## config.mk

```make
export PLATFORM = asap7
export DESIGN_NAME = button_int_ctrl
export DESIGN_NICKNAME = d
export VERILOG_FILES = /design/src/rtl/button_int_ctrl.sv
export SDC_FILE = /design/constraint.sdc
export NUM_CORES = 1
export LEC_CHECK = 0
export ABC_AREA = 1
export BUFFER_PORTS_ARGS = -buffer_cell BUFx4_ASAP7_75t_R
export CORE_ASPECT_RATIO = 1.25
export CORE_MARGIN = 1
export CORE_UTILIZATION = 35
export CORNER = TC
export DETAILED_ROUTE_END_ITERATION = 8
export SYNTH_ARGS = -nofsm -noshare
export SYNTH_HDL_FRONTEND = slang
export SYNTH_SLANG_ARGS = --single-unit
```

## constraint.sdc

```tcl
# times in ps, capacitances in fF
create_clock -name clk -period 340 [get_ports clk]
set_clock_uncertainty 10 [all_clocks]
set_input_delay 34 -clock clk [delete_from_list [all_inputs] [get_ports clk]]
set_output_delay 34 -clock clk [all_outputs]
set_load 0.5 [all_outputs]
```

## src/rtl/button_int_ctrl.sv

```systemverilog
// Button interrupt controller: sync + debounce four buttons, latch presses as pending,
// and present one fixed-priority vectored request at a time to the CPU.
module button_int_ctrl #(
  parameter int                 DB_W            = 16,
  parameter int unsigned        DEBOUNCE_CYCLES = 16'd50000,
  parameter logic [15:0]        VEC_BASE        = 16'h0f80,
  parameter logic [15:0]        VEC_STRIDE      = 16'h0020
) (
  input  logic        clk,
  input  logic        rst,
  input  logic [3:0]  btn_raw,
  input  logic [3:0]  int_mask,
  input  logic        int_ack,
  input  logic        int_ret,
  output logic        int_req,
  output logic [15:0] int_vec,
  output logic [1:0]  int_id,
  output logic        in_service,
  output logic [3:0]  pending
);

  localparam logic [DB_W-1:0] DB_LAST = DB_W'(DEBOUNCE_CYCLES - 1);
  localparam logic [DB_W-1:0] CNT_ONE = DB_W'(1);

  typedef enum logic [1:0] {IDLE, REQ, SERVICE} state_t;

  logic [3:0]      btn_s1, btn_s2;
  logic [3:0]      db_level, db_prev;
  logic [DB_W-1:0] db_cnt [4];

  state_t          state, state_nxt;
  logic            req_nxt, svc_nxt;
  logic [1:0]      id_nxt;
  logic [15:0]     vec_nxt;
  logic [3:0]      eligible, clr, press;

  // Highest set bit wins; bit 3 is top priority.
  function automatic logic [1:0] top_bit(input logic [3:0] v);
    casez (v)
      4'b1???: top_bit = 2'd3;
      4'b01??: top_bit = 2'd2;
      4'b001?: top_bit = 2'd1;
      default: top_bit = 2'd0;
    endcase
  endfunction

  // Rank is a 2-bit distance from btn 3, so the vector wraps modulo 2**16.
  function automatic logic [15:0] vec_of(input logic [1:0] id);
    logic [1:0] rank;
    rank   = 2'd3 - id;
    vec_of = VEC_BASE + VEC_STRIDE * {14'd0, rank};
  endfunction

  // Synchroniser and per-button debounce
  always_ff @(posedge clk) begin
    if (rst) begin
      btn_s1   <= '0;
      btn_s2   <= '0;
      db_level <= '0;
      db_prev  <= '0;
      for (int i = 0; i < 4; i++) db_cnt[i] <= '0;
    end else begin
      btn_s1  <= btn_raw;
      btn_s2  <= btn_s1;
      db_prev <= db_level;
      for (int i = 0; i < 4; i++) begin
        if (btn_s2[i] == db_level[i]) begin
          db_cnt[i] <= '0;
        end else if (db_cnt[i] == DB_LAST) begin
          db_level[i] <= btn_s2[i];
          db_cnt[i]   <= '0;
        end else begin
          db_cnt[i] <= db_cnt[i] + CNT_ONE;
        end
      end
    end
  end

  assign press    = db_level & ~db_prev;
  assign eligible = pending & int_mask;

  // Arbitration / handshake FSM
  always_comb begin
    state_nxt = state;
    req_nxt   = int_req;
    svc_nxt   = in_service;
    id_nxt    = int_id;
    vec_nxt   = int_vec;
    clr       = '0;
    case (state)
      IDLE: begin
        if (|eligible) begin
          id_nxt    = top_bit(eligible);
          vec_nxt   = vec_of(id_nxt);
          req_nxt   = 1'b1;
          state_nxt = REQ;
        end
      end
      REQ: begin
        if (int_ack) begin
          req_nxt     = 1'b0;
          svc_nxt     = 1'b1;
          clr[int_id] = 1'b1;
          state_nxt   = SERVICE;
        end
      end
      SERVICE: begin
        if (int_ret) begin
          svc_nxt   = 1'b0;
          state_nxt = IDLE;
        end
      end
      default: state_nxt = IDLE;
    endcase
  end

  // A new press on the same edge as its ack keeps the bit set.
  always_ff @(posedge clk) begin
    if (rst) begin
      state      <= IDLE;
      int_req    <= 1'b0;
      int_vec    <= '0;
      int_id     <= '0;
      in_service <= 1'b0;
      pending    <= '0;
    end else begin
      state      <= state_nxt;
      int_req    <= req_nxt;
      int_vec    <= vec_nxt;
      int_id     <= id_nxt;
      in_service <= svc_nxt;
      pending    <= (pending & ~clr) | press;
    end
  end

endmodule

```

## asap7_excerpts/config.mk

```make
# From asap7/config.mk (excerpt)
# A value set with ?= is a default, which the design's own settings replace.
export DONT_USE_CELLS          = *x1p*_ASAP7* *xp*_ASAP7*
export DONT_USE_CELLS          += SDF* ICG*
export PLACE_DENSITY ?= 0.60
export MIN_ROUTING_LAYER       ?= M2
export MIN_CLK_ROUTING_LAYER   ?= M4
export MAX_ROUTING_LAYER       ?= M7
```

## asap7_excerpts/tech.lef

```lef
# From asap7/lef/asap7_tech_1x_201209.lef (excerpt)
LAYER M2
  TYPE ROUTING ;
  DIRECTION HORIZONTAL ;
  WIDTH 0.018 ;
  PITCH 0.045 0.036 ;
END M2
LAYER M3
  TYPE ROUTING ;
  DIRECTION VERTICAL ;
  PITCH 0.036 ;
  WIDTH 0.018 ;
END M3
LAYER M4
  TYPE ROUTING ;
  DIRECTION HORIZONTAL ;
  PITCH 0.048 ;
  WIDTH 0.024 ;
END M4
LAYER M5
  TYPE ROUTING ;
  DIRECTION VERTICAL ;
  PITCH 0.048 ;
  WIDTH 0.024 ;
END M5
LAYER M6
  TYPE ROUTING ;
  DIRECTION HORIZONTAL ;
  PITCH 0.064 ;
  WIDTH 0.032 ;
END M6
LAYER M7
  TYPE ROUTING ;
  DIRECTION VERTICAL ;
  PITCH 0.064 ;
  WIDTH 0.032 ;
  TYPE ROUTING ;
  DIRECTION VERTICAL ;
END M7
# From asap7/lef/asap7sc7p5t_28_R_1x_220121a.lef (excerpt)
SITE asap7sc7p5t
  CLASS CORE ;
  SIZE 0.054 BY 0.270 ;
END asap7sc7p5t
```

## asap7_excerpts/setRC.tcl

```tcl
# From asap7/setRC.tcl (excerpt)
# kohm/um and fF/um, for estimates until the routed wires are extracted.
set_layer_rc -layer M2 -resistance 4.62311E-02 -capacitance 1.84542E-01
set_layer_rc -layer M3 -resistance 3.63251E-02 -capacitance 1.53955E-01
set_layer_rc -layer M4 -resistance 2.03083E-02 -capacitance 1.89434E-01
set_layer_rc -layer M5 -resistance 1.93005E-02 -capacitance 1.71593E-01
set_layer_rc -layer M6 -resistance 1.18619E-02 -capacitance 1.76146E-01
set_layer_rc -layer M7 -resistance 1.25311E-02 -capacitance 1.47030E-01
set_wire_rc -signal -resistance 3.23151E-02 -capacitance 1.73323E-01
set_wire_rc -clock -resistance 5.13971E-02 -capacitance 1.44549E-01
```

## asap7_excerpts/cells.lib

```liberty
/* Excerpt of the cell library that the flow read, with its values unchanged. Cells: for some kinds
   of gate, the type with the most total area after synthesis of run 1. Some cells of the worst
   setup path after synthesis of run 1 are included. Some of that path's arcs have their delay
   table, with only the index points near the path's slews and loads. Where several tables fit an
   arc's edges, the slowest sets its delay; tables that set no delay on this path are left out.
   Units and nominal conditions, the same in each file, are given once. Other cells, attributes and
   tables are omitted. */
/* asap7/lib/NLDM/asap7sc7p5t_AO_RVT_TT_nldm_211120.lib.gz */
library (asap7sc7p5t_AO_RVT_TT_nldm_211120) {
  delay_model : table_lookup;
  capacitive_load_unit (1,ff);
  leakage_power_unit : "1pW";
  time_unit : "1ps";
  voltage_unit : "1V";
  nom_temperature : 25;
  nom_voltage : 0.7;
  operating_conditions (PVT_0P7V_25C) {
    process : 1;
    temperature : 25;
    voltage : 0.7;
  }
  lu_table_template (delay_template_7x7_x1) {
    variable_1 : input_net_transition;
    variable_2 : total_output_net_capacitance;
  }
  cell (AOI21x1_ASAP7_75t_R) {
    area : 0.11664;
    leakage_power () {
      value : 126.959;
    }
    pin (Y) {
      direction : output;
      function : "(!A1 * !B) + (!A2 * !B)";
      max_capacitance : 23.04;
      timing () {
        related_pin : "B";
        timing_sense : negative_unate;
        timing_type : combinational;
        when : "(A1 * !A2)";
        cell_rise (delay_template_7x7_x1) {
          index_1 ("10, 20");
          index_2 ("0.36, 0.72, 1.44");
          values ( \
            "10.3047, 11.7541, 14.7002", \
            "13.0771, 14.8806, 17.9231" \
          );
        }
      }
    }
    pin (A1) {
      direction : input;
      capacitance : 1.11252;
    }
    pin (A2) {
      direction : input;
      capacitance : 0.963289;
    }
    pin (B) {
      direction : input;
      capacitance : 1.13437;
    }
  }
}
/* asap7/lib/NLDM/asap7sc7p5t_INVBUF_RVT_TT_nldm_220122.lib.gz */
library (asap7sc7p5t_INVBUF_RVT_TT_nldm_211120) {
  lu_table_template (delay_template_7x7_x1) {
    variable_1 : input_net_transition;
    variable_2 : total_output_net_capacitance;
  }
  cell (BUFx12f_ASAP7_75t_R) {
    area : 0.26244;
    pin (Y) {
      direction : output;
      function : "A";
      max_capacitance : 368.64;
      timing () {
        related_pin : "A";
        timing_sense : positive_unate;
        timing_type : combinational;
        cell_fall (delay_template_7x7_x1) {
          index_1 ("40, 80");
          index_2 ("11.52, 23.04, 46.08");
          values ( \
            "30.0249, 34.0631, 41.1239", \
            "38.3931, 42.6129, 49.87" \
          );
        }
      }
    }
    pin (A) {
      direction : input;
      capacitance : 2.34288;
    }
  }
}
/* asap7/lib/NLDM/asap7sc7p5t_SEQ_RVT_TT_nldm_220123.lib */
library (asap7sc7p5t_SEQ_RVT_TT_nldm_220123) {
  cell (DFFHQNx1_ASAP7_75t_R) {
    area : 0.2916;
    leakage_power () {
      value : 229.737;
    }
    pin (QN) {
      direction : output;
      function : "IQN";
      max_capacitance : 46.08;
    }
    pin (CLK) {
      direction : input;
      capacitance : 0.474736;
    }
    pin (D) {
      direction : input;
      capacitance : 0.558822;
    }
    ff (IQN,IQNN) {
      clocked_on : "CLK";
      next_state : "!D";
    }
  }
}
/* asap7/lib/NLDM/asap7sc7p5t_SIMPLE_RVT_TT_nldm_211120.lib.gz */
library (asap7sc7p5t_SIMPLE_RVT_TT_nldm_211120) {
  lu_table_template (delay_template_7x7_x1) {
    variable_1 : input_net_transition;
    variable_2 : total_output_net_capacitance;
  }
  cell (NAND2x1_ASAP7_75t_R) {
    area : 0.08748;
    leakage_power () {
      value : 91.2355;
    }
    pin (Y) {
      direction : output;
      function : "(!A) + (!B)";
      max_capacitance : 46.08;
    }
    pin (A) {
      direction : input;
      capacitance : 0.990183;
    }
    pin (B) {
      direction : input;
      capacitance : 0.990331;
    }
  }
  cell (NAND3x2_ASAP7_75t_R) {
    area : 0.2916;
    pin (Y) {
      direction : output;
      function : "(!A) + (!B) + (!C)";
      max_capacitance : 92.16;
      timing () {
        related_pin : "A";
        timing_sense : negative_unate;
        timing_type : combinational;
        cell_rise (delay_template_7x7_x1) {
          index_1 ("5, 10, 20, 40");
          index_2 ("2.88, 5.76");
          values ( \
            "13.2101, 19.2395", \
            "14.8976, 20.9829", \
            "18.3944, 24.4955", \
            "24.3837, 31.6093" \
          );
        }
      }
    }
    pin (A) {
      direction : input;
      capacitance : 2.64384;
    }
    pin (B) {
      direction : input;
      capacitance : 2.58437;
    }
    pin (C) {
      direction : input;
      capacitance : 2.38467;
    }
  }
  cell (NOR2x1_ASAP7_75t_R) {
    area : 0.08748;
    leakage_power () {
      value : 82.0628;
    }
    pin (Y) {
      direction : output;
      function : "(!A * !B)";
      max_capacitance : 46.08;
    }
    pin (A) {
      direction : input;
      capacitance : 1.00136;
    }
    pin (B) {
      direction : input;
      capacitance : 1.01718;
    }
  }
  cell (NOR2x2_ASAP7_75t_R) {
    area : 0.1458;
    pin (Y) {
      direction : output;
      function : "(!A * !B)";
      max_capacitance : 92.16;
      timing () {
        related_pin : "A";
        timing_sense : negative_unate;
        timing_type : combinational;
        cell_fall (delay_template_7x7_x1) {
          index_1 ("20, 40");
          index_2 ("1.44, 2.88, 5.76, 11.52");
          values ( \
            "13.5865, 16.426, 21.2654, 30.7164", \
            "18.053, 21.9103, 27.9938, 37.7915" \
          );
        }
      }
    }
    pin (A) {
      direction : input;
      capacitance : 1.93079;
    }
    pin (B) {
      direction : input;
      capacitance : 2.05083;
    }
  }
}
```

After elaboration in Yosys (flattened, before gate mapping)

Memory sizes are Yosys's and may differ from the RTL's.
Index checks and enable logic that the tools add are counted.

$add $sub $neg: 6
Multipliers: 0
Divide/modulo/power cells: 0
Order comparisons: 2
Equal/unequal tests: 15
Shift-type cells: 0
Multiplexer cells: 75
Bitwise logic cells: 22
Reduce and logical (&&, ||, !) cells: 13

Operator list:

| operator                                            | count |
|---|---|
| two-way mux 16 bit                                  | 12 |
| adder 16 x 1 -> 16 bit (second input constant)      | 4 |
| == test 16 bit (second input constant)              | 4 |
| two-way mux 1 bit                                   | 51 |
| adder 12 x 7 -> 13 bit (first input constant)       | 1 |
| AND 4 bit                                           | 3 |
| bitwise OR 1 bit                                    | 12 |
| case mux 2 bit (3 select lines)                     | 2 |
| two-way mux 2 bit                                   | 5 |
| AND reduction 2 bit                                 | 5 |
| AND reduction 3 bit                                 | 3 |
| two-way mux 4 bit                                   | 2 |
| inverter 4 bit                                      | 2 |
| inequality test 2 bit (second input constant)       | 3 |
| == test 1 bit                                       | 4 |
| == test 2 x 1 -> 1 bit (second input constant)      | 2 |
| inverter 1 bit                                      | 4 |
| bitwise OR 4 bit                                    | 1 |
| case mux 1 bit (2 select lines)                     | 2 |
| nonzero test 2 bit                                  | 2 |
| OR reduction 4 bit                                  | 1 |
| == test 3 x 1 -> 1 bit (second input constant)      | 1 |
| < comparator 2 x 3 -> 1 bit (second input constant) | 1 |
| demux 1 bit (select 2 bit)                          | 1 |
| other kinds (5)                                     | 5 |

Bits in registers: 42
Bits in latches: 0
RAM bits: 64
Bits in read-only memories: 0
Input bits: 12
Output and inout bits: 24
Word-level logic and storage cells: 147
Memories kept: 1

Memories:

| name   | depth | width | read ports | clocked after Yosys merged registers in | write ports | line | source |
|---|---|---|---|---|---|---|---|
| db_cnt | 4     | 16    | 4          | 0                                       | 4           | 29   | `logic [DB_W-1:0] db_cnt [4];` |

Longest topological paths before layout

Gate-level depths: netlist of run 1.

Depth in word-level cells: 9
Gate-level depth with buffers: 8
Gate-level depth less buffers: 8

Worst setup path after synthesis of run 1

OpenSTA, ideal clock, no wires.

Path type: reg2reg
From: mem db_cnt[3][0]
To: mem db_cnt[3][11]
Arrival: 227.8 ps
Data required time: 309.3 ps
Slack: 81.5 ps
Cell stages (with the launch flop): 8
Clock period less this slack: 258.5 ps
Cell sequence: DFFHQNx1 > NOR2x2 > NAND2x2 > INVx6 > NAND3x2 > OAI21x1 > BUFx12f > AOI21x1

RTL lines:

| what               | line |
|---|---|
| start: declaration | 29 |

Cells and area after synthesis of run 1, for the excerpt's cell types

Cells by type:

| library cell     | count | area (um2) |
|---|---|---|
| DFFHQNx1         | 93    | 27.119 |
| NOR2x1           | 99    | 8.661 |
| NAND2x1          | 71    | 6.211 |
| AOI21x1          | 30    | 3.499 |
| NOR2x2           | 3     | 0.437 |
| NAND3x2          | 1     | 0.292 |
| BUFx12f          | 1     | 0.262 |
| other types (25) | 270   | 24.655 |
| total            | 568   | 71.136 |

Slew, load and delay along the worst setup path after synthesis of run 1

OpenSTA, ideal clock, no wires.

Path type: reg2reg
Clock arrival at the launching flip-flop: 0.0 ps

Arc by arc:

| library cell | arc       | edge in and out | input transition (ps) | fanout | output load (fF) | cell delay (ps) |
|---|---|---|---|---|---|---|
| DFFHQNx1     | CLK -> QN | rise -> rise    | 0.0                   | 3      | 2.75             | 57.2 |
| NOR2x2       | A -> Y    | rise -> fall    | 36.1                  | 3      | 4.33             | 23.8 |
| NAND2x2      | B -> Y    | fall -> rise    | 25.6                  | 5      | 7.01             | 27.4 |
| INVx6        | A -> Y    | rise -> fall    | 39.0                  | 6      | 6.97             | 15.5 |
| NAND3x2      | A -> Y    | fall -> rise    | 17.0                  | 5      | 5.03             | 21.9 |
| OAI21x1      | A1 -> Y   | rise -> fall    | 40.3                  | 6      | 7.66             | 36.0 |
| BUFx12f      | A -> Y    | fall -> fall    | 54.9                  | 10     | 12.67            | 33.6 |
| AOI21x1      | B -> Y    | fall -> rise    | 14.6                  | 1      | 0.56             | 12.5 |

Arrival: 227.8 ps
Data required time: 309.3 ps
Slack: 81.5 ps

==> results of run 1 <==
-- power by group through the flow --
stage          logic, mW  registers, mW  clock network, mW
2_1_floorplan     0.0128          0.338                  0
3_3_place_gp      0.0146          0.338                  0
3_5_place_dp      0.0147          0.338                  0
4_1_cts           0.0174          0.324              0.186
5_1_grt           0.0184          0.324              0.196
6_report          0.0172          0.324              0.181
-- final timing paths --
path / endpoint / slack, ps / cells past startpoint
worst max-delay path: db_cnt[2][11]$_SDFF_PN0_ / 61 / 8
worst min-delay path: int_vec[5]$_SDFFE_PP0P_ / 3 / 4
worst max register to register: db_cnt[2][11]$_SDFF_PN0_ / 61 / 8
worst min register to register: btn_s2[2]$_SDFF_PP0_ / 37 / 1
-- synthesized netlist by cell type --
master and number:
AO21x1_ASAP7_75t_R 22, AO31x2_ASAP7_75t_R 1, OA211x2_ASAP7_75t_R 1, OA21x2_ASAP7_75t_R 5, XOR2x2_ASAP7_75t_R 13, NAND2x2_ASAP7_75t_R 4, BUFx6f_ASAP7_75t_R 2, OR2x2_ASAP7_75t_R 2
BUFx3_ASAP7_75t_R 3, INVx1_ASAP7_75t_R 75, AND4x1_ASAP7_75t_R 1, AOI21x1_ASAP7_75t_R 30, INVx6_ASAP7_75t_R 1, AOI211x1_ASAP7_75t_R 1, NAND2x1_ASAP7_75t_R 71, NAND3x1_ASAP7_75t_R 21
OR3x1_ASAP7_75t_R 8, NOR3x2_ASAP7_75t_R 1, NOR2x1_ASAP7_75t_R 99, INVx2_ASAP7_75t_R 2, OR4x1_ASAP7_75t_R 1, BUFx2_ASAP7_75t_R 16, NOR3x1_ASAP7_75t_R 6, NOR2x2_ASAP7_75t_R 3
AND3x1_ASAP7_75t_R 28, NAND3x2_ASAP7_75t_R 1, AND2x2_ASAP7_75t_R 34, XNOR2x2_ASAP7_75t_R 4, BUFx12f_ASAP7_75t_R 1, TIELOx1_ASAP7_75t_R 1, OAI21x1_ASAP7_75t_R 17, DFFHQNx1_ASAP7_75t_R 93
-- cell type report --
cell class              instances  area, um2  area share [%]
clock inverters                 3      0.219           0.279
repair buffers                 44       4.02            5.13
clock buffers                  12       1.36            1.73
tie cells                       9      0.394           0.502
inverters                      78       3.51            4.48
flip-flops and latches         93       27.1            34.6
multi-input cells             374       38.5            49.0
well taps                     116       3.38            4.31
-- cell families (layout without fill, tap and decap cells) --
group / Yosys count / in the layout / synth area share, %
AND/OR/NAND/NOR: 280 / 280 / 38.4
buffers and inverters: 100 / 137 / 7.73
flip-flops: 93 / 93 / 38.1
AO/OA/AOI/OAI: 77 / 77 / 11.9
XOR/XNOR: 17 / 17 / 3.83
other: 1 / 9 / 0.0615
-- sequential cells by signal (all words and copies together), names as in the netlist --
register / flops
btn_s1: 4
btn_s2: 4
db_cnt: 64
db_level: 4
db_prev: 4
in_service: 1
int_id: 2
int_req: 1
int_vec: 3
pending: 4
state: 2
-- metal layers --
metal | global-route usage (%) | up-vias | share of wire (%)
M1 | - | 1825 | -
M2 | 10.5 | 2146 | 41
M3 | 10.5 | 82 | 51
M4 | 1.57 | 30 | 4.8
M5 | 1.95 | 0 | 3.2
M6 | 0 | 0 | 0
M7 | 0 | - | 0
-- worst max-delay path: stages (launching register included) --
cell                  delay [ps]
DFFHQNx1_ASAP7_75t_R          75
INVx1_ASAP7_75t_R             24
NAND2x1_ASAP7_75t_R           17
NOR2x1_ASAP7_75t_R            16
NAND2x1_ASAP7_75t_R           14
NOR2x1_ASAP7_75t_R            22
NOR2x2_ASAP7_75t_R            35
INVx1_ASAP7_75t_R             32
AOI21x1_ASAP7_75t_R           19
-- through the flow --
stage	total power, mW	util (%)	hold WS [ps]	instances
detailed placement	0.353	38.2	39.4	700
floorplan	0.351	-	31.0	576
finish	0.523	39.5	2.99	729
global placement	0.353	38.2	39.3	700
global route	0.538	39.5	0.0989	729
CTS	0.528	39.5	0.139	729
-- timing repair --
action | in CTS | in global routing
setup buffers | 0 | 0
hold buffers | 14 | 0
hold endpoints to repair | 8 | 0
==> results.py, run 1 <==
metrics = {
    "layout": {
        "layout.cells.most_common": "NOR2x1_ASAP7_75t_R",
        "final.fill_count": 1000,
        "layout.cell_area.non_filler_um2": 78.5,
        "area.growth.synth_to_final_pct": 10.3,
        "layout_common_cells": "99 x NOR2x1_ASAP7_75t_R, 93 x DFFHQNx1_ASAP7_75t_R, 75 x INVx1_ASAP7_75t_R, 71 x NAND2x1_ASAP7_75t_R, 35 x BUFx4_ASAP7_75t_R",
        "antenna_cells_inserted": 0,
        "final_layout_size_suffix_gt1_share_pct": 21.4,
        "finish.net_count": 621,
    },
    "route": {
        "post_drt_via_cell_ratio": 5.60,
        "avgRoutedWirePerCell_um": 1.39,
        "initialDrtViolationCount": 58,
        "m4_wirelength_um": 49,
        "m2_length_um": 416,
        "dr.pass1.iters": 2,
        "route.vias.total": 4083,
        "remaining_drc_errors": 0,
        "detail_route.wirelength_um": 1020,
        "m3_length_um": 516,
        "route.antenna.remaining_nets": 0,
    },
    "placed_design": {
        "placement.cell_area_um2": 75.9,
        "globalplace.congestion": 0.502,
        "portBuffers": 26,
        "pre_cts_slack_ps": 62.6,
        "detailed_place_hpwl_um": 796,
    },
    "floorplanning": {
        "ioPinCount": 36,
        "die_width_um": 14.8,
        "start_util_pct": 35.8,
        "design.core.area_um2": 199,
        "die-area_um2": 265,
        "chipHeight_um": 17.9,
        "fp-row-count": 58,
    },
    "min_path": {
        "hold_path.class": "primary input to register",
        "start_point_of_the_worst_min_delay_path": "int_mask[3]",
    },
    "worst_setup_path": {
        "crit_fanout": 14,
        "worst-endpoint-required_ps": 385,
        "timing.critical_path.from": "db_cnt[2][14]$_SDFF_PN0_",
        "critPathCaptureType": "register",
        "crit_path_start_kind": "register",
        "crit_path_class": "register to register",
        "data_arrival_time_of_the_critical_path_ps": 324,
        "timing.rr.start": "db_cnt[2][14]$_SDFF_PN0_",
    },
    "timing": {
        "final-setup-viol-count": 0,
        "fmax_ghz": 3.59,
        "worst_pin_slew_ps": 159,
        "period_needed_ps": 279,
        "final_critical_path_setup_slack_ps": 61.1,
        "fin_crit_sh_pct": 82.0,
        "final_max_slew_viol_count": 0,
        "relSlewSlack_pct": 50.5,
        "hold_viol": 0,
        "setup_tns_ps": 0,
        "rsz_0062_raised_after_global_routing": "no",
    },
    "grt": {
        "vias_in_the_first_global_route": 4185,
        "first_pass_grt_wire_length_um": 1750,
        "grt_max_degree": 22,
        "grt_util_all_layers_pct": 5.03,
        "grt_overflow": 0,
    },
    "run_status": {
        "run_status": "completed",
    },
    "logic_synthesis": {
        "warnings_from_yosys": 1,
        "synthesized_cell_area_um2": 71.1,
        "synth-seq-area-share_pct": 38.1,
        "syn_inst": 568,
        "synth.top_cells.by_area": "DFFHQNx1_ASAP7_75t_R 38%, NOR2x1_ASAP7_75t_R 12%, NAND2x1_ASAP7_75t_R 8.7%, AOI21x1_ASAP7_75t_R 4.9%, NAND3x1_ASAP7_75t_R 4.7%",
        "flip_flop_and_latch_count_after_synthesis": 93,
        "yosysUniqueCellTypes": 32,
        "avgSynthCellArea_um2": 0.125,
        "synth_area_leader": "DFFHQNx1_ASAP7_75t_R",
        "synth.top_cell.area_share_pct": 38.1,
    },
    "power": {
        "power.switching_fraction_pct": 22.4,
        "share_seq_of_total_power_pct": 62.0,
        "total_switching_power_mw": 0.117,
        "internal_power_mw": 0.405,
        "pwr-share-clk_pct": 34.7,
        "pwr_density_cell_nw_per_um2": 6660,
        "share_of_total_power_in_combinational_logic_pct": 3.3,
        "static-leakage-power_nw": 66.8,
        "max-vdd-ir-drop_mv": 2.00,
    },
    "clock_tree": {
        "numClockSinks": 93,
        "htree_levels": 3,
        "cts_tree": "built",
        "clk_pin_slew_worst_paths_ps": 26,
        "insertion_delay_ps": 66,
        "clk_root_buffer_cell": "BUFx4_ASAP7_75t_R",
        "cts_made_buffers": 9,
        "number_of_buffers_on_the_longest_clock_path": 2,
        "postCtsResizedCells": 0,
    },
    "flow_run": {
        "cap_violations": 0,
    },
}
Power figures use the tool's default switching activity.
==> run 2, diff against run 1 <==
--- a/config.mk
+++ b/config.mk
@@ -5,7 +5,7 @@
 export SDC_FILE = /design/constraint.sdc
 export NUM_CORES = 1
 export LEC_CHECK = 0
-export ABC_AREA = 1
+export ABC_AREA = 0
 export BUFFER_PORTS_ARGS = -buffer_cell BUFx4_ASAP7_75t_R
 export CORE_ASPECT_RATIO = 1.25
 export CORE_MARGIN = 1
==> constraint.sdc (replaced) <==
# times in ps, capacitances in fF
create_clock -name clk -period 260 [get_ports clk]
set_clock_uncertainty 10 [all_clocks]
set_input_delay 26 -clock clk [delete_from_list [all_inputs] [get_ports clk]]
set_output_delay 26 -clock clk [all_outputs]
set_load 0.5 [all_outputs]
==> run 2 against run 1 <==
Net effect: the run now ends with setup timing unresolved; synthesized area shrank 20%; maximum frequency shrank 3.5%; die area fell by 18%; critical endpoint is now db_cnt[3][15]$_SDFF_PN0_; utilization increased by 6.9 points; non-clock buffer count is 88 higher; global-route usage grew 0.59 points.
==> results.py, run 2 <==
metrics = {
    "logic_synthesis": {
        "syn_inst": 418,
        "post-synth-top-count-cell": "DFFHQNx1_ASAP7_75t_R",
        "synth-simple-area-share_pct": 33.4,
        "synth_adder_area_share_pct": 0,
        "synth-seq-area-share_pct": 47.7,
        "largest_family_of_logic_cells_by_synthesized_area": "simple AND/OR/NAND/NOR gates",
        "synth.top_cells.by_area": "DFFHQNx1_ASAP7_75t_R 48%, AND3x1_ASAP7_75t_R 9.1%, NAND2x1_ASAP7_75t_R 7.2%, OR4x1_ASAP7_75t_R 5.2%, XOR2x2_ASAP7_75t_R 4.0%",
        "synth_compound_area_share_pct": 7.93,
        "yosysUniqueCellTypes": 26,
        "synth_xor_xnor_area_share_pct": 5.36,
        "synth_area_leader": "DFFHQNx1_ASAP7_75t_R",
        "synth-async-reset-ratio_pct": 0,
        "most_instantiated_flip_flop_cell_in_the_synthesis_netlist": "DFFHQNx1_ASAP7_75t_R",
        "flip_flop_and_latch_count_after_synthesis": 93,
        "avgSynthCellArea_um2": 0.136,
        "warnings_from_yosys": 1,
        "synth.top_cell.area_share_pct": 47.7,
        "synthesized_cell_area_um2": 56.8,
        "synth_common_cells": "93 x DFFHQNx1_ASAP7_75t_R, 59 x AND3x1_ASAP7_75t_R, 47 x NAND2x1_ASAP7_75t_R",
    },
    "layout": {
        "final_layout_size_suffix_gt1_share_pct": 37.6,
        "final.fill_count": 777,
        "area.growth.synth_to_final_pct": 30.0,
        "utilization_pct": 46.4,
        "finish.net_count": 565,
        "layout.cell_area.non_filler_um2": 73.9,
        "largest-register": "db_cnt",
        "layout.cells.most_common": "DFFHQNx1_ASAP7_75t_R",
        "layout_common_cells": "93 x DFFHQNx1_ASAP7_75t_R, 84 x BUFx3_ASAP7_75t_R, 59 x AND3x1_ASAP7_75t_R, 46 x NAND2x1_ASAP7_75t_R, 37 x INVx1_ASAP7_75t_R",
        "largest_reg_flops": 64,
        "antenna_cells_inserted": 0,
    },
    "floorplanning": {
        "die-area_um2": 218,
        "die_width_um": 13.4,
        "ioPinCount": 36,
        "chipHeight_um": 16.2,
        "design.core.area_um2": 159,
        "fp-row-count": 52,
        "start_util_pct": 35.7,
    },
    "placed_design": {
        "detailed_place_hpwl_um": 683,
        "portBuffers": 26,
        "placement.cell_area_um2": 67.9,
        "globalplace.congestion": 0.526,
    },
    "timing": {
        "final_critical_path_setup_slack_ps": -29.0,
        "setup_tns_ps": -407,
        "period_needed_ps": 289,
        "fin_worst_hold_slack_ps": 3.55,
        "fin_crit_sh_pct": 111,
        "fmax_ghz": 3.46,
        "relSlewSlack_pct": 75.4,
        "rsz_0062_raised_after_global_routing": "yes",
        "final_max_slew_viol_count": 0,
        "hold_viol": 0,
        "final-setup-viol-count": 42,
        "worst_pin_slew_ps": 78.8,
    },
    "clock_tree": {
        "numClockSinks": 93,
        "cts_tree": "built",
        "number_of_buffers_on_the_longest_clock_path": 2,
        "clk_root_buffer_cell": "BUFx4_ASAP7_75t_R",
        "insertion_delay_ps": 66,
        "cts_made_buffers": 9,
        "clk_pin_slew_worst_paths_ps": 31,
        "htree_levels": 3,
    },
    "flow_run": {
        "cap_violations": 0,
    },
    "worst_setup_path": {
        "crit_fanout": 4,
        "path_common_cell": "OR5x1_ASAP7_75t_R",
        "crit_path_class": "register to register",
        "crit_path_start_kind": "register",
        "crit_slowest_cell": "DFFHQNx1_ASAP7_75t_R",
        "critPathCaptureType": "register",
        "data_arrival_time_of_the_critical_path_ps": 333,
        "r2r.worst_path.cells": 5,
        "timing.critical_path.cells": "OR5x1 > OR4x1 > OR5x1 > XOR2x2 > AND2x4",
        "worstReg2RegEnd": "db_cnt[3][15]$_SDFF_PN0_",
        "worst-endpoint-required_ps": 304,
        "critical-path-max-stage-delay_ps": 58,
        "timing.rr.start": "db_cnt[3][4]$_SDFF_PN0_",
        "ff2ff_setup_slack_ps": -29,
    },
    "grt": {
        "grt_util_all_layers_pct": 5.62,
        "grt_overflow": 0,
        "first_pass_grt_wire_length_um": 1630,
        "grt_max_degree": 20,
        "vias_in_the_first_global_route": 3985,
    },
    "power": {
        "max-vdd-ir-drop_mv": 2.64,
        "static-leakage-power_nw": 79.5,
        "pwr_density_cell_nw_per_um2": 9900,
    },
    "run_status": {
        "violated_checks": "setup timing",
        "run_status": "finished, violations left",
    },
    "route": {
        "dr.pass1.iters": 3,
        "initialDrtViolationCount": 47,
        "post_drt_via_cell_ratio": 5.94,
        "remaining_drc_errors": 0,
        "detail_route.wirelength_um": 937,
        "avgRoutedWirePerCell_um": 1.42,
        "route.vias.total": 3932,
        "route.antenna.remaining_nets": 0,
    },
    "min_path": {
        "hold_path.class": "primary input to register",
        "holdPathStages": 4,
        "start_point_of_the_worst_min_delay_path": "rst",
        "hold-path-endpoint": "db_cnt[1][1]$_SDFF_PN0_",
    },
}
==> run 2: cell count changes after synthesis, moves of 15 or more <==
| cell | change |
|---|---|
| AO21x1_ASAP7_75t_R | -15 |
| NAND3x1_ASAP7_75t_R | -21 |
| AND2x2_ASAP7_75t_R | -15 |
| NOR2x1_ASAP7_75t_R | -87 |
| INVx1_ASAP7_75t_R | -38 |
| AOI21x1_ASAP7_75t_R | -23 |
| AND3x1_ASAP7_75t_R | +31 |
| NAND2x1_ASAP7_75t_R | -24 |
| OR4x1_ASAP7_75t_R | +28 |
==> run 2: layout make-up <==
type | count | area [um2] | share of cell area [%]
timing repair buffer | 132 | 12.1 | 16.4
clock inverter | 5 | 0.802 | 1.09
tap | 104 | 3.03 | 4.10
inverter | 38 | 1.72 | 2.33
sequential | 93 | 27.1 | 36.7
tie | 9 | 0.394 | 0.533
multi-input combinational | 270 | 27.2 | 36.8
clock buffer | 11 | 1.47 | 1.99
==> run 2: critical path: cells and delay by family, from the launching register on <==
family | cells | cell delay, ps
flip-flops | 1 | 58
AND/OR/NAND/NOR | 4 | 171
XOR/XNOR | 1 | 37
==> run 2: kinds of logic (layout without fill, tap and decap cells) <==
family / after synthesis / after routing
other: 1 / 9
and+or+nand+nor: 208 / 211
xor gates and xnor gates: 19 / 19
DFF: 93 / 93
buffers and inverters: 57 / 186
AOI/OAI and AO/OA: 40 / 40
==> run 2: power breakdown <==
group / switching (mW) / internal [mW] / leakage [nW]
Combinational: 0.0111 / 0.0136 / 56.4
Sequential: 0.00129 / 0.422 / 20.4
Clock: 0.162 / 0.122 / 2.69
==> run 2: worst max-delay path by stage <==
stage,start,endpoint,cells past startpoint,slack [ps]
2_1_floorplan,db_cnt[3][0]$_SDFF_PN0_,db_cnt[3][15]$_SDFF_PN0_,5,-54
3_3_place_gp,db_cnt[0][0]$_SDFF_PN0_,db_cnt[0][13]$_SDFF_PN0_,6,-42
3_5_place_dp,db_cnt[0][0]$_SDFF_PN0_,db_cnt[0][13]$_SDFF_PN0_,6,-46
4_1_cts,db_cnt[3][4]$_SDFF_PN0_,db_cnt[3][15]$_SDFF_PN0_,5,-30
5_1_grt,db_cnt[3][4]$_SDFF_PN0_,db_cnt[3][15]$_SDFF_PN0_,5,-35
6_report,db_cnt[3][4]$_SDFF_PN0_,db_cnt[3][15]$_SDFF_PN0_,5,-29
==> run 2: stage by stage <==
| step | instances | setup WS (ps) | power [mW] |
|---|---|---|---|
| finish | 662 | -29.0 | 0.732 |
| detailed placement | 607 | -45.7 | 0.462 |
| global placement | 607 | -42.3 | 0.461 |
| floorplan | 426 | -53.5 | 0.456 |
| CTS | 657 | -29.9 | 0.737 |
| global route | 662 | -35.4 | 0.751 |
==> run 2: per-layer routing <==
layer  wire [um]  track usage [%]  part of all wire [%]  vias to the layer above
M5            39             2.36                   4.2                        0
M6             0                0                     0                        0
M7             0                0                     0                        -
M4            38             1.42                   4.1                       46
M2           358             11.0                    38                     2076
M1             -                -                     -                     1683
M3           501             12.3                    53                      127
==> run 2: repair_timing <==
| item | CTS | global route |
|---|---|---|
| pin swaps | 39 | 20 |
| cloned | 3 | 0 |
| gates resized for setup | 8 | 4 |
| hold buffers | 14 | 1 |
| setup buffers | 17 | 4 |
| hold endpoints to repair | 9 | 1 |
| endpoints found under the setup margin | 49 | 48 |
==> run 3, diff against run 2 <==
--- a/config.mk
+++ b/config.mk
@@ -7,11 +7,13 @@
 export LEC_CHECK = 0
 export ABC_AREA = 0
 export BUFFER_PORTS_ARGS = -buffer_cell BUFx4_ASAP7_75t_R
+export CAP_MARGIN = 20
 export CORE_ASPECT_RATIO = 1.25
 export CORE_MARGIN = 1
 export CORE_UTILIZATION = 35
 export CORNER = TC
 export DETAILED_ROUTE_END_ITERATION = 8
+export PLACE_DENSITY = 0.54
 export SYNTH_ARGS = -nofsm -noshare
 export SYNTH_HDL_FRONTEND = slang
 export SYNTH_SLANG_ARGS = --single-unit
==> constraint.sdc (replaced) <==
# times in ps, capacitances in fF
create_clock -name clk -period 320 [get_ports clk]
set_clock_uncertainty 10 [all_clocks]
set_input_delay 32 -clock clk [delete_from_list [all_inputs] [get_ports clk]]
set_output_delay 32 -clock clk [all_outputs]
set_load 0.5 [all_outputs]
==> run 3 against run 2 <==
Net effect: the run now ends clean; global-route usage is 0.38 points lower; maximum frequency is 6.0% lower; utilization fell by 5.2 points; worst setup slack better by 42 ps; via count shrank 9.4%; final area decreased by 11%; largest power group unchanged; critical path depth is the same; power is 25% lower; sequential power down 19%; non-clock buffer count is 74 lower; die area unchanged; cell count down 12%.
==> results.py, run 3 (synthesis gave the netlist of run 2 again) <==
metrics = {
    "run_status": {
        "run_status": "completed",
    },
    "route": {
        "dr.pass1.iters": 2,
        "m2_length_um": 352,
        "route.antenna.remaining_nets": 0,
        "m3_length_um": 456,
        "post_drt_via_cell_ratio": 6.09,
        "detail_route.wirelength_um": 888,
        "m4_wirelength_um": 42,
        "initialDrtViolationCount": 91,
        "avgRoutedWirePerCell_um": 1.52,
        "remaining_drc_errors": 0,
        "route.vias.total": 3563,
    },
    "timing": {
        "fmax_ghz": 3.25,
        "fin_crit_sh_pct": 96.1,
        "worst_pin_slew_ps": 102,
        "relSlewSlack_pct": 68.1,
        "rsz_0062_raised_after_global_routing": "no",
        "hold_viol": 0,
        "setup_tns_ps": 0,
        "final_max_slew_viol_count": 0,
        "final-setup-viol-count": 0,
        "period_needed_ps": 307,
        "final_critical_path_setup_slack_ps": 12.6,
    },
    "layout": {
        "utilization_pct": 41.2,
        "final_layout_size_suffix_gt1_share_pct": 27.0,
        "final.fill_count": 791,
        "finalNonFillerCells": 585,
        "layout.cells.most_common": "DFFHQNx1_ASAP7_75t_R",
        "layout_common_cells": "93 x DFFHQNx1_ASAP7_75t_R, 59 x AND3x1_ASAP7_75t_R, 47 x NAND2x1_ASAP7_75t_R, 37 x INVx1_ASAP7_75t_R, 35 x BUFx4_ASAP7_75t_R",
        "antenna_cells_inserted": 0,
        "largest_reg_flops": 64,
        "area.growth.synth_to_final_pct": 15.4,
        "largest-register": "db_cnt",
        "finish.net_count": 488,
    },
    "placed_design": {
        "pre_cts_slack_ps": 14.1,
        "detailed_place_hpwl_um": 646,
        "portBuffers": 26,
        "globalplace.congestion": 0.540,
        "place.detailed.instances": 557,
    },
    "clock_tree": {
        "clk_root_buffer_cell": "BUFx4_ASAP7_75t_R",
        "cts_made_buffers": 9,
        "post_cts.repair.setup_buffers": 0,
        "numClockSinks": 93,
        "cts_tree": "built",
        "htree_levels": 3,
        "insertion_delay_ps": 67,
        "number_of_buffers_on_the_longest_clock_path": 2,
        "clk_pin_slew_worst_paths_ps": 29,
    },
    "grt": {
        "first_pass_grt_wire_length_um": 1510,
        "grt_util_all_layers_pct": 5.24,
        "vias_in_the_first_global_route": 3696,
        "grt_overflow": 0,
        "grt_max_degree": 20,
    },
    "worst_setup_path": {
        "timing.critical_path.cells": "OR5x1 > OR4x1 > OR4x1 > NAND2x1 > OA211x2",
        "r2r.worst_path.cells": 5,
        "worstReg2RegEnd": "db_cnt[1][13]$_SDFF_PN0_",
        "worst-endpoint-required_ps": 364,
        "crit_slowest_cell": "OR5x1_ASAP7_75t_R",
        "ff2ff_setup_slack_ps": 13,
        "path_common_cell": "OR4x1_ASAP7_75t_R",
        "path_buf_inv": 0,
        "crit_fanout": 7,
        "critical-path-max-stage-delay_ps": 67,
        "timing.rr.start": "db_cnt[1][4]$_SDFF_PN0_",
        "critPathCaptureType": "register",
        "data_arrival_time_of_the_critical_path_ps": 351,
        "crit_path_start_kind": "register",
        "critPathTopFamily": "simple AND/OR/NAND/NOR gates",
        "crit_path_class": "register to register",
    },
    "power": {
        "max-vdd-ir-drop_mv": 2.12,
        "static-leakage-power_nw": 61.0,
        "pwr_density_cell_nw_per_um2": 8370,
    },
    "min_path": {
        "hold_path.class": "primary input to register",
        "holdPathStages": 4,
        "start_point_of_the_worst_min_delay_path": "int_ret",
        "hold-path-endpoint": "in_service$_SDFFE_PP0P_",
    },
    "floorplanning": {
        "chipHeight_um": 16.2,
        "ioPinCount": 36,
        "die_width_um": 13.4,
        "fp-row-count": 52,
        "start_util_pct": 35.7,
        "design.core.area_um2": 159,
        "die-area_um2": 218,
    },
    "flow_run": {
        "cap_violations": 0,
    },
}
[run 3: how the worst max path moves through the flow]
stage,from,endpoint,cells after the start
2_1_floorplan,db_cnt[3][0]$_SDFF_PN0_,db_cnt[3][15]$_SDFF_PN0_,5
3_3_place_gp,db_cnt[1][4]$_SDFF_PN0_,db_cnt[1][13]$_SDFF_PN0_,5
3_5_place_dp,db_cnt[1][4]$_SDFF_PN0_,db_cnt[1][13]$_SDFF_PN0_,5
4_1_cts,db_cnt[1][4]$_SDFF_PN0_,db_cnt[1][13]$_SDFF_PN0_,5
5_1_grt,db_cnt[1][2]$_SDFF_PN0_,db_cnt[1][13]$_SDFF_PN0_,5
6_report,db_cnt[1][4]$_SDFF_PN0_,db_cnt[1][13]$_SDFF_PN0_,5
[run 3: worst register-to-register path, stage delays in order, from the launching register on]
cell	delay (ps)
DFFHQNx1_ASAP7_75t_R	64
OR5x1_ASAP7_75t_R	67
OR4x1_ASAP7_75t_R	64
OR4x1_ASAP7_75t_R	50
NAND2x1_ASAP7_75t_R	13
OA211x2_ASAP7_75t_R	28
[run 3: per-layer routing]
metal	GRT usage (%)	share of wire [%]
M5	2.17	4.2
M4	1.55	4.7
M2	10.6	40
M7	0	0
M6	0	0
M3	11.1	51
[run 3: layout make-up]
cell class / instances / area [um2] / share of cell area (%)
Multi-Input combinational cell: 267 / 26.5 / 40.4
Clock inverter: 7 / 0.612 / 0.934
Inverter: 38 / 1.72 / 2.62
Timing Repair Buffer: 58 / 5.28 / 8.05
Tie cell: 9 / 0.394 / 0.600
Tap cell: 104 / 3.03 / 4.62
Sequential cell: 93 / 27.1 / 41.3
Clock buffer: 9 / 0.919 / 1.40
[run 3: metrics by stage]
step | area [um2] | power (mW) | hold slack, ps
final | 65.6 | 0.549 | 3.35
after global placement | 63.2 | 0.374 | 39.2
after detailed placement | 63.2 | 0.375 | 39.3
after floorplan | 57.2 | 0.371 | 28.0
after global routing | 65.6 | 0.565 | 0.595
after CTS | 65.5 | 0.554 | 0.484
[run 3: timing repair]
| item | in CTS | in global routing |
|---|---|---|
| hold buffers | 11 | 1 |
| resized for setup | 0 | 0 |
| endpoints found under the hold margin | 7 | 1 |
[run 3: power breakdown]
| part | internal [mW] | total (mW) | switching, mW |
|---|---|---|---|
| logic | 0.00917 | 0.0178 | 0.00863 |
| clock network | 0.0624 | 0.187 | 0.125 |
| registers | 0.343 | 0.344 | 0.00106 |
| total | 0.414 | 0.549 | 0.135 |
